[src/rtl/lsu_bus_unit.sv]
`default_nettype none
// ============================================================================
// Module   : lsu_bus_unit
// Purpose  : Load/store unit behind the Memory stage. Turns an M-stage access
//            into a req/ack transaction on a word-wide bus. It places store
//            bytes on the correct lanes, extends load data, and stalls the
//            pipeline while a transaction is outstanding.
// Ports    : clk, reset (async, active-low)
//            MemWriteM/MemReadM/funct3M/Mem_WrAddr/Mem_WrData : M-stage access
//            ReadData   : extended load data, valid in the DONE cycle
//            StallM     : hold F/D/E/M while the access is in flight
//            misaligned : pulse for a misaligned address or illegal funct3
//            bus_err    : pulse after an ack timeout
//            bus_req/we/addr/be/wdata (registered), bus_rdata, bus_ack : bus
// Revision : 1.0  initial release
// ============================================================================
module lsu_bus_unit #(
  parameter int TIMEOUT = 16,
  parameter int CW      = 5
) (
  input  logic        clk,
  input  logic        reset,
  input  logic        MemWriteM,
  input  logic        MemReadM,
  input  logic [2:0]  funct3M,
  input  logic [31:0] Mem_WrAddr,
  input  logic [31:0] Mem_WrData,
  output logic [31:0] ReadData,
  output logic        StallM,
  output logic        misaligned,
  output logic        bus_err,
  output logic        bus_req,
  output logic        bus_we,
  output logic [31:0] bus_addr,
  output logic [3:0]  bus_be,
  output logic [31:0] bus_wdata,
  input  logic [31:0] bus_rdata,
  input  logic        bus_ack
);

  typedef enum logic [1:0] {
    S_IDLE = 2'd0,
    S_WAIT = 2'd1,
    S_DONE = 2'd2
  } state_t;

  localparam logic [CW-1:0] C_LAST = CW'(TIMEOUT - 1);

  state_t        r_state;
  logic [CW-1:0] r_cnt;
  logic [2:0]    r_f3;
  logic [1:0]    r_lane;
  logic [31:0]   r_rdata;
  logic          r_err;

  logic          w_access;
  logic          w_f3_ok;
  logic          w_align_ok;
  logic          w_legal;
  logic          w_start;
  logic [3:0]    w_be;
  logic [31:0]   w_wdata;
  logic [7:0]    w_byte;
  logic [15:0]   w_half;
  logic [31:0]   w_ext;

  // ---------------------------------------------------------------------------
  // Access decode and legality
  // ---------------------------------------------------------------------------
  assign w_access = MemWriteM | MemReadM;

  always_comb begin
    w_f3_ok = 1'b0;
    if (MemWriteM) begin
      // A simultaneous read strobe is ignored: the access is a store.
      w_f3_ok = (funct3M == 3'b000) || (funct3M == 3'b001) || (funct3M == 3'b010);
    end else begin
      w_f3_ok = (funct3M == 3'b000) || (funct3M == 3'b001) || (funct3M == 3'b010) ||
                (funct3M == 3'b100) || (funct3M == 3'b101);
    end
  end

  always_comb begin
    w_align_ok = 1'b1;
    case (funct3M[1:0])
      2'b01:   w_align_ok = ~Mem_WrAddr[0];
      2'b10:   w_align_ok = (Mem_WrAddr[1:0] == 2'b00);
      default: w_align_ok = 1'b1;
    endcase
  end

  assign w_legal = w_f3_ok & w_align_ok;
  assign w_start = (r_state == S_IDLE) & w_access & w_legal;

  // Size-based lane mask and lane-replicated write data. Loads reuse the
  // mask; their write data is don't-care on the bus since bus_we is 0.
  always_comb begin
    w_be    = 4'b1111;
    w_wdata = Mem_WrData;
    case (funct3M[1:0])
      2'b00: begin
        w_be    = 4'b0001 << Mem_WrAddr[1:0];
        w_wdata = {4{Mem_WrData[7:0]}};
      end
      2'b01: begin
        w_be    = 4'b0011 << Mem_WrAddr[1:0];
        w_wdata = {2{Mem_WrData[15:0]}};
      end
      default: begin
        w_be    = 4'b1111;
        w_wdata = Mem_WrData;
      end
    endcase
  end

  // ---------------------------------------------------------------------------
  // Load extension from the held read word
  // ---------------------------------------------------------------------------
  assign w_byte = r_rdata[{r_lane, 3'b000} +: 8];
  assign w_half = r_rdata[{r_lane[1], 4'b0000} +: 16];

  always_comb begin
    w_ext = r_rdata;
    case (r_f3)
      3'b000:  w_ext = {{24{w_byte[7]}}, w_byte};
      3'b100:  w_ext = {24'd0, w_byte};
      3'b001:  w_ext = {{16{w_half[15]}}, w_half};
      3'b101:  w_ext = {16'd0, w_half};
      default: w_ext = r_rdata;
    endcase
  end

  assign ReadData   = (r_state == S_DONE) ? w_ext : 32'd0;
  assign StallM     = w_start | (r_state == S_WAIT);
  // Illegal accesses retire in the same IDLE cycle, so the flag is flagged
  // alongside them rather than a cycle later.
  assign misaligned = reset & (r_state == S_IDLE) & w_access & ~w_legal;
  assign bus_err    = r_err;

  // ---------------------------------------------------------------------------
  // Transaction FSM with registered bus outputs
  // ---------------------------------------------------------------------------
  always_ff @(posedge clk or negedge reset) begin
    if (!reset) begin
      r_state   <= S_IDLE;
      r_cnt     <= '0;
      r_f3      <= 3'd0;
      r_lane    <= 2'd0;
      r_rdata   <= 32'd0;
      r_err     <= 1'b0;
      bus_req   <= 1'b0;
      bus_we    <= 1'b0;
      bus_addr  <= 32'd0;
      bus_be    <= 4'd0;
      bus_wdata <= 32'd0;
    end else begin
      r_err <= 1'b0;
      case (r_state)
        S_IDLE: begin
          // bus_ack is ignored here: no request is outstanding.
          if (w_start) begin
            r_f3      <= funct3M;
            r_lane    <= Mem_WrAddr[1:0];
            r_cnt     <= '0;
            bus_req   <= 1'b1;
            bus_we    <= MemWriteM;
            bus_addr  <= {Mem_WrAddr[31:2], 2'b00};
            bus_be    <= w_be;
            bus_wdata <= w_wdata;
            r_state   <= S_WAIT;
          end
        end
        S_WAIT: begin
          // An ack on the expiry cycle takes priority over the timeout.
          if (bus_ack) begin
            r_rdata <= bus_rdata;
            bus_req <= 1'b0;
            r_state <= S_DONE;
          end else if (r_cnt == C_LAST) begin
            r_rdata <= 32'd0;
            bus_req <= 1'b0;
            r_err   <= 1'b1;
            r_state <= S_DONE;
          end else begin
            r_cnt <= r_cnt + 1'b1;
          end
        end
        S_DONE: begin
          // M-stage inputs are still the retiring access; do not resample.
          r_state <= S_IDLE;
        end
        default: r_state <= S_IDLE;
      endcase
    end
  end

endmodule
`default_nettype wire

[config.mk]
export PLATFORM = asap7
export DESIGN_NAME = lsu_bus_unit
export DESIGN_NICKNAME = d
export VERILOG_FILES = /design/src/rtl/lsu_bus_unit.sv
export SDC_FILE = /design/constraint.sdc
export NUM_CORES = 1
export LEC_CHECK = 0
export BUFFER_PORTS_ARGS = -buffer_cell BUFx2_ASAP7_75t_R
export CAP_MARGIN = 20
export CORE_MARGIN = 2
export CORE_UTILIZATION = 53
export CORNER = BC
export CTS_CLUSTER_SIZE = 10
export DETAILED_ROUTE_END_ITERATION = 16
export MAX_ROUTING_LAYER = M5
export PLACE_DENSITY_LB_ADDON = 0.25
export SLEW_MARGIN = 10
export SYNTH_ARGS = -nofsm -noshare
export SYNTH_HDL_FRONTEND = slang
export SYNTH_SLANG_ARGS = --single-unit
export TNS_END_PERCENT = 1
[constraint.sdc]
# times in ps, capacitances in fF
create_clock -name clk -period 225 [get_ports clk]
set_clock_uncertainty 5 [all_clocks]
set_input_delay 22.5 -clock clk [delete_from_list [all_inputs] [get_ports clk]]
set_output_delay 22.5 -clock clk [all_outputs]
set_load 0.5 [all_outputs]
==> results of run 1 <==
registers in the layout (all words and copies together), names as in the netlist, 2 cells and up:
| signal | cells |
|---|---|
| r_cnt | 5 |
| r_lane | 2 |
| bus_wdata | 32 |
| r_rdata | 32 |
| bus_be | 4 |
| bus_addr | 30 |
| r_f3 | 3 |
| r_state | 2 |
power by group through the flow:
| stage | Combinational [uW] | Clock [uW] | Sequential (uW) |
|---|---|---|---|
| 2_1_floorplan | 1010 | 0 | 1270 |
| 3_3_place_gp | 1370 | 0 | 1300 |
| 3_5_place_dp | 1380 | 0 | 1310 |
| 4_1_cts | 1670 | 949 | 1300 |
| 5_1_grt | 1780 | 978 | 1310 |
| 6_report | 1710 | 952 | 1300 |
repair_timing:
action	4_1_cts	5_1_grt
gates resized for setup	16	1
pin swaps	16	10
hold buffers	220	11
setup endpoints to repair	33	33
cloned	2	0
setup buffers	5	1
endpoints found under the hold margin	156	11
layout make-up:
| cell class | instances | area, um^2 |
|---|---|---|
| flip-flops and latches | 113 | 42.8 |
| multi-input cells | 391 | 38.2 |
| repair buffers | 471 | 35.5 |
| fillers | 696 | 29.1 |
| tie cells | 115 | 5.03 |
| inverters | 114 | 5.00 |
| clock buffers | 25 | 4.90 |
| well taps | 94 | 2.74 |
| clock inverters | 6 | 0.496 |
metrics by stage:
stage	hold slack, ps	util (%)	setup TNS (ps)	std cells	power, uW
after floorplan	0.597	-	0	779	2280
after global placement	32.3	68.0	0	1059	2670
after detailed placement	32.5	68.0	0	1059	2690
after CTS	-7.63	81.7	-1058	1317	3910
after global routing	0.307	82.2	-1218	1329	4070
final	0.737	82.2	-1077	1329	3970
worst min-delay path, stage by stage:
cell	delay, ps
BUFx2	10
BUFx2	16
AND2x2	16
AO21x1	13
cell families after synthesis:
kind of cell           Yosys count  synth area share [%]
other                            2                0.0980
AO/OA/AOI/OAI                  225                  26.3
buffers and inverters          161                  9.45
AND/OR/NAND/NOR                165                  16.2
flip-flops                     113                  48.0
per-layer routing:
layer | vias up | GRT usage (%) | routed length [um]
M7 | - | - | 0
M4 | 156 | 5.12 | 441
M5 | 0 | 4.39 | 167
M6 | 0 | - | 0
M2 | 4462 | 24.5 | 865
M3 | 856 | 23.8 | 1390
M1 | 3202 | - | -
worst max-delay path by stage:
stage | cells after the start | to | start
floorplan | 6 | ReadData[20] | r_lane[1]$_DFFE_PN0P_
global placement | 6 | ReadData[28] | r_lane[1]$_DFFE_PN0P_
detailed placement | 6 | ReadData[27] | r_lane[1]$_DFFE_PN0P_
CTS | 6 | ReadData[27] | r_lane[1]$_DFFE_PN0P_
global route | 6 | ReadData[22] | r_lane[1]$_DFFE_PN0P_
finish | 6 | ReadData[22] | r_lane[1]$_DFFE_PN0P_
cell usage in the layout, fill, tap and decap left out, types with 2 or more instances in the layout:
master / count
BUFx2: 427
INVx1: 113
DFFASRHQNx1: 113
TIEHIx1: 113
AO21x1: 96
AND2x2: 84
OA21x2: 46
AO32x1: 39
BUFx3: 36
NOR2x1: 29
OR2x2: 22
BUFx10: 16
AOI21x1: 15
OR3x1: 13
BUFx6f: 9
OA211x2: 7
OAI21x1: 7
OA22x2: 7
NAND2x1: 6
AND3x1: 5
BUFx12: 4
OR4x1: 3
INVx3: 3
BUFx8: 3
AOI211x1: 2
OA222x2: 2
TIELOx1: 2
INVx4: 2
==> summary.txt, run 1 <==
Status -> finished with violations
Failing checks -> setup timing
Post-DP HPWL -> 1850 um
Pin count of the biggest net entering global routing -> 59
Ys flop type -> DFFASRHQNx1
Placed cell area -> 111 um^2
CP startpoint kind -> flip-flop
Synth async-reset ratio -> 100%
Top-area cell type share of the netlist area -> 48.0%
Synth warn -> 1
Sw frac -> 32.3%
Fmax -> 3820 MHz
Initial drt markers -> 291
Root buf cell -> BUFx4
Clock sinks -> 113
Reg-to-reg critical path startpoint -> r_cnt[0]$_DFFE_PN0P_
Final Slew Violations -> 0
Critical path buffers and inverters -> 2
Comb power frac -> 43.1%
Nets -> 1,327
Post-place setup slack -> 21.1 ps
Final critical-path share of the clock period -> 116%
Dominant cell type by area after synthesis -> DFFASRHQNx1
Initial Utilization -> 54.5%
Max cap viols -> 0
Die width -> 17.0 um
Longest Clk Path Bufs -> 2
Most used cell, CP -> OA211x2
Crit. End Element -> primary output
Core Area -> 164 um^2
Delay of the slowest critical-path stage -> 51 ps
First-pass GRT wire length -> 4300 um
Syn Area/Cell -> 0.134 um^2
Switching power -> 1280 uW
Slowest CP cell -> DFFASRHQNx1
Critical path cell sequence -> BUFx6f -> NAND2x2 -> OA211x2 -> OA211x2 -> OA21x2 -> BUFx3
Post-synthesis cell type count -> 26
CTS tree -> done
WL final -> 2870 um
Clock Latency Late Sink -> 61 ps
Hold Vio Cnt, Final -> 0
Total gr overflow -> 0
Hold path cells -> 4
Area delta synth->final -> 50.8%
Port Buffers -> 206
Count leader, synth -> INVx1
Drt drc -> 0
Least-Margin Pin Slew -> 137 ps
Io pins -> 209
HP Class -> primary input to flip-flop
Crit path max-delay family -> compound AO/OA/AOI/OAI gates
Rel. slew slack -> 57.2%
Post-route setup slack -> -36.9 ps
Data arrival, critical path -> 234 ps
Clock power share -> 24.0%
Worst EP required -> 198 ps
Num rows -> 47
Mapped Area -> 89.3 um^2
Vias -> 8,676
Number of buffers created by CTS -> 17
Layout cell share with drive strength beyond 1 -> 54.8%
Drt pass-1 iters -> 4
Hold Path End -> bus_wdata[4]$_DFFE_PN0P_
P_leak -> 0.0705 uW
Clock slew at reported path FFs -> 10 ps
RSZ-0062 raised after global routing -> true
Routed Antenna Nets -> 0
Hold_sp -> Mem_WrData[4]
Register share of total power -> 32.9%
Placer Congestion -> 0.630
Die height -> 17.0 um
VDD IR-drop max -> 9570 uV
Path depth of the worst reg2reg path -> 6
Internal power -> 2690 uW
Commonest cells in the synthesized netlist -> INVx1 (114), DFFASRHQNx1 (113), AO21x1 (97), AND2x2 (84), OA21x2 (46)
GRT Overall Usage -> 15.4%
Final setup viols -> 33
Register-to-Register Setup Slack -> 6 ps
RR Endpoint -> r_rdata[23]$_DFFE_PN0P_
Post-route cell area -> 135 um^2
Cells after Synth -> 666
Die Area -> 288 um^2
CTS H-tree lvls -> 4
Max Fanout on Critical Path -> 8
Routed WL per cell -> 2.16 um
Critical path type -> flip-flop to primary output
Post-DR vias/cell -> 6.53
Tmin final -> 262 ps
Yosys reg bits -> 113
Pwr dens -> 29,500 nW/um^2
Synth area leaders -> DFFASRHQNx1 (48%), AO21x1 (9.5%), AND2x2 (8.2%)
Vias in the first global route -> 8,000
Post-synthesis sequential area ratio -> 48.0%
N_diodes -> 0
No activity file was read; power rests on OpenSTA's default activity.
==> run 2, diff against run 1 <==
- PLACE_DENSITY: not set -> 0.93
- PLACE_DENSITY_LB_ADDON: 0.25 -> not set
==> run 2 against run 1 <==
The run still ends with setup timing unresolved. Register-to-register slack lost 8 ps. Fmax down 0.75%. Total power fell by 0.74%. Critical path depth unchanged. Die area did not move. Combinational power barely moved. Global-route usage grew 1.0 points. Core utilization is 0.47 points lower. First-iteration DRC count is 0.69% higher. Final cell count down 0.53%. Flip-flop and latch count unchanged. Worst setup slack worse by 2.0 ps. Critical endpoint is now ReadData[27]. Highest routed layer unchanged.
==> summary.txt, run 2 (same netlist as run 1, synthesis figures left out) <==
Routed Antenna Nets -> 0 (unchanged)
Most used cell, CP -> OA211x2 (unchanged)
Post-route cell area -> 134 um^2 (was 135 um^2)
Status -> finished with violations (unchanged)
Drt drc -> 0 (unchanged)
Final critical-path share of the clock period -> 117% (was 116%)
Io pins -> 209 (unchanged)
RSZ-0062 raised after global routing -> true (unchanged)
Longest Clk Path Bufs -> 2 (unchanged)
Number of buffers created by CTS -> 17 (unchanged)
Slowest CP cell -> DFFASRHQNx1 (unchanged)
Placed cell area -> 111 um^2 (about the same)
Clock slew at reported path FFs -> 12 ps (was 10 ps)
Core Area -> 164 um^2 (unchanged)
CTS H-tree lvls -> 4 (unchanged)
Clock power share -> 23.2% (was 24.0%)
CTS tree -> done (unchanged)
Vias -> 8,999 (was 8,676)
Placer Congestion -> 0.653 (was 0.630)
Hold Vio Cnt, Final -> 0 (unchanged)
Post-Place Cells -> 1,053 (was 1,059)
Crit. End Element -> primary output (unchanged)
GRT busiest layer -> M3 (was M2)
Post-place setup slack -> 21.9 ps (was 21.1 ps)
Die Area -> 288 um^2 (unchanged)
Max Fanout on Critical Path -> 8 (unchanged)
Drt pass-1 iters -> 4 (unchanged)
Worst EP required -> 198 ps (about the same)
Filler cells -> 622 (was 696)
Layout cell share with drive strength beyond 1 -> 54.4% (was 54.8%)
Sw frac -> 32.7% (was 32.3%)
Global Route M3 Usage -> 26.7% (was 23.8%)
Post-DR vias/cell -> 6.81 (was 6.53)
Internal power -> 2650 uW (was 2690 uW)
Pwr dens -> 29,400 nW/um^2 (was 29,500 nW/um^2)
Critical path type -> flip-flop to primary output (unchanged)
Final setup viols -> 34 (was 33)
Non-Filler Instances -> 1,322 (was 1,329)
Vias in the first global route -> 8,356 (was 8,000)
Top flop regs -> bus_wdata (32), r_rdata (32), bus_addr (30) (unchanged)
Routed WL per cell -> 2.35 um (was 2.16 um)
Data arrival, critical path -> 236 ps (was 234 ps)
N_diodes -> 0 (unchanged)
Die width -> 17.0 um (unchanged)
Num rows -> 47 (unchanged)
Critical path cell sequence -> BUFx6f -> NAND2x2 -> OA211x2 -> OA211x2 -> OA21x2 -> BUFx2 (was BUFx6f -> NAND2x2 -> OA211x2 -> OA211x2 -> OA21x2 -> BUFx3)
Rel. slew slack -> 67.5% (was 57.2%)
Delay of the slowest critical-path stage -> 52 ps (was 51 ps)
GRT Overall Usage -> 16.4% (was 15.4%)
VDD IR-drop max -> 11,200 uV (was 9570 uV)
Nets -> 1,321 (was 1,327)
Critical path buffers and inverters -> 2 (unchanged)
Comb power frac -> 43.6% (was 43.1%)
Post-DP HPWL -> 1890 um (was 1850 um)
Pin count of the biggest net entering global routing -> 72 (was 59)
HP Class -> primary input to flip-flop (unchanged)
P_leak -> 0.0696 uW (was 0.0705 uW)
Area delta synth->final -> 49.9% (was 50.8%)
CP startpoint kind -> flip-flop (unchanged)
WL final -> 3110 um (was 2870 um)
Routing usage on M4 -> 5.09% (was 5.12%)
Post-route setup slack -> -38.9 ps (was -36.9 ps)
Max cap viols -> 0 (unchanged)
Switching power -> 1290 uW (was 1280 uW)
Most common cell after layout, fill and taps aside -> BUFx2 (unchanged)
Register share of total power -> 33.2% (was 32.9%)
Port Buffers -> 206 (unchanged)
Most frequent cells in the layout -> BUFx2 (441), INVx1 (113), DFFASRHQNx1 (113), TIEHIx1 (113), AO21x1 (96) (was BUFx2 (427), INVx1 (113), DFFASRHQNx1 (113), TIEHIx1 (113), AO21x1 (96))
Least-Margin Pin Slew -> 104 ps (was 137 ps)
Root buf cell -> BUFx4 (unchanged)
Crit path max-delay family -> compound AO/OA/AOI/OAI gates (unchanged)
Total gr overflow -> 0 (unchanged)
GR Layer Usage M2 -> 23.4% (was 24.5%)
First-pass GRT wire length -> 4520 um (was 4300 um)
Fmax -> 3790 MHz (was 3820 MHz)
Clock sinks -> 113 (unchanged)
Initial Utilization -> 54.5% (unchanged)
Die height -> 17.0 um (unchanged)
Tmin final -> 264 ps (was 262 ps)
Final Slew Violations -> 0 (unchanged)
Failing checks -> setup timing (unchanged)
Initial drt markers -> 293 (was 291)
Clock Latency Late Sink -> 61 ps (about the same)
-- run 2: cell type report --
type	instances	area [um^2]	area share, %
well taps	94	2.74	2.05
inverters	114	5.00	3.73
clock buffers	27	4.88	3.65
repair buffers	465	35.0	26.1
flip-flops and latches	113	42.8	32.0
multi-input cells	391	38.2	28.5
clock inverters	3	0.219	0.163
tie cells	115	5.03	3.76
-- run 2: tightest hold or removal path, stage by stage --
cell	delay, ps
BUFx2	10
AND2x2	12
AO21x1	12
OR2x2	15
OA21x2	12
-- run 2: final timing paths --
kind / from / end / slack [ps] / depth (start not counted)
worst max-delay path: r_lane[1]$_DFFE_PN0P_ / ReadData[27] / -39 / 6
worst min-delay path: Mem_WrData[20] / bus_wdata[20]$_DFFE_PN0P_ / 4 / 5
worst max register to register: r_state[0]$_DFFE_PN0P_ / bus_be[0]$_DFFE_PN0P_ / -2 / 7
worst min register to register: bus_req$_DFFE_PN0P_ / bus_req$_DFFE_PN0P_ / 43 / 2
max in group asynchronous: reset / r_rdata[27]$_DFFE_PN0P_ / 157 / 5
min in group asynchronous: reset / bus_wdata[20]$_DFFE_PN0P_ / 12 / 4
-- run 2: metal layers --
metal	routed length [um]	up-vias
M1	-	3189
M2	802	4551
M3	1540	1046
M4	475	213
M5	287	0
M6	0	0
M7	0	-
-- run 2: power groups by stage --
stage | registers [uW] | logic, uW | clock network, uW
after global routing | 1320 | 1780 | 940
after global placement | 1290 | 1360 | 0
after CTS | 1290 | 1660 | 909
after floorplan | 1270 | 1010 | 0
final | 1310 | 1720 | 914
after detailed placement | 1300 | 1380 | 0
-- run 2: through the flow --
stage	utilization [%]	setup TNS [ps]	hold WS [ps]	total power, uW
after floorplan	-	0	0.597	2280
after global placement	67.8	0	32.3	2660
after detailed placement	67.8	0	32.5	2680
after CTS	81.0	-1062	-9.46	3860
after global routing	81.8	-1347	2.05	4040
final	81.8	-1146	4.26	3940
-- run 2: repair_timing --
action	in CTS	in global routing
resized for setup	9	1
setup endpoints to repair	33	34
gates cloned	2	0
hold buffers	218	16
hold endpoints to repair	214	16
setup buffers	3	0
pin swaps	2	2
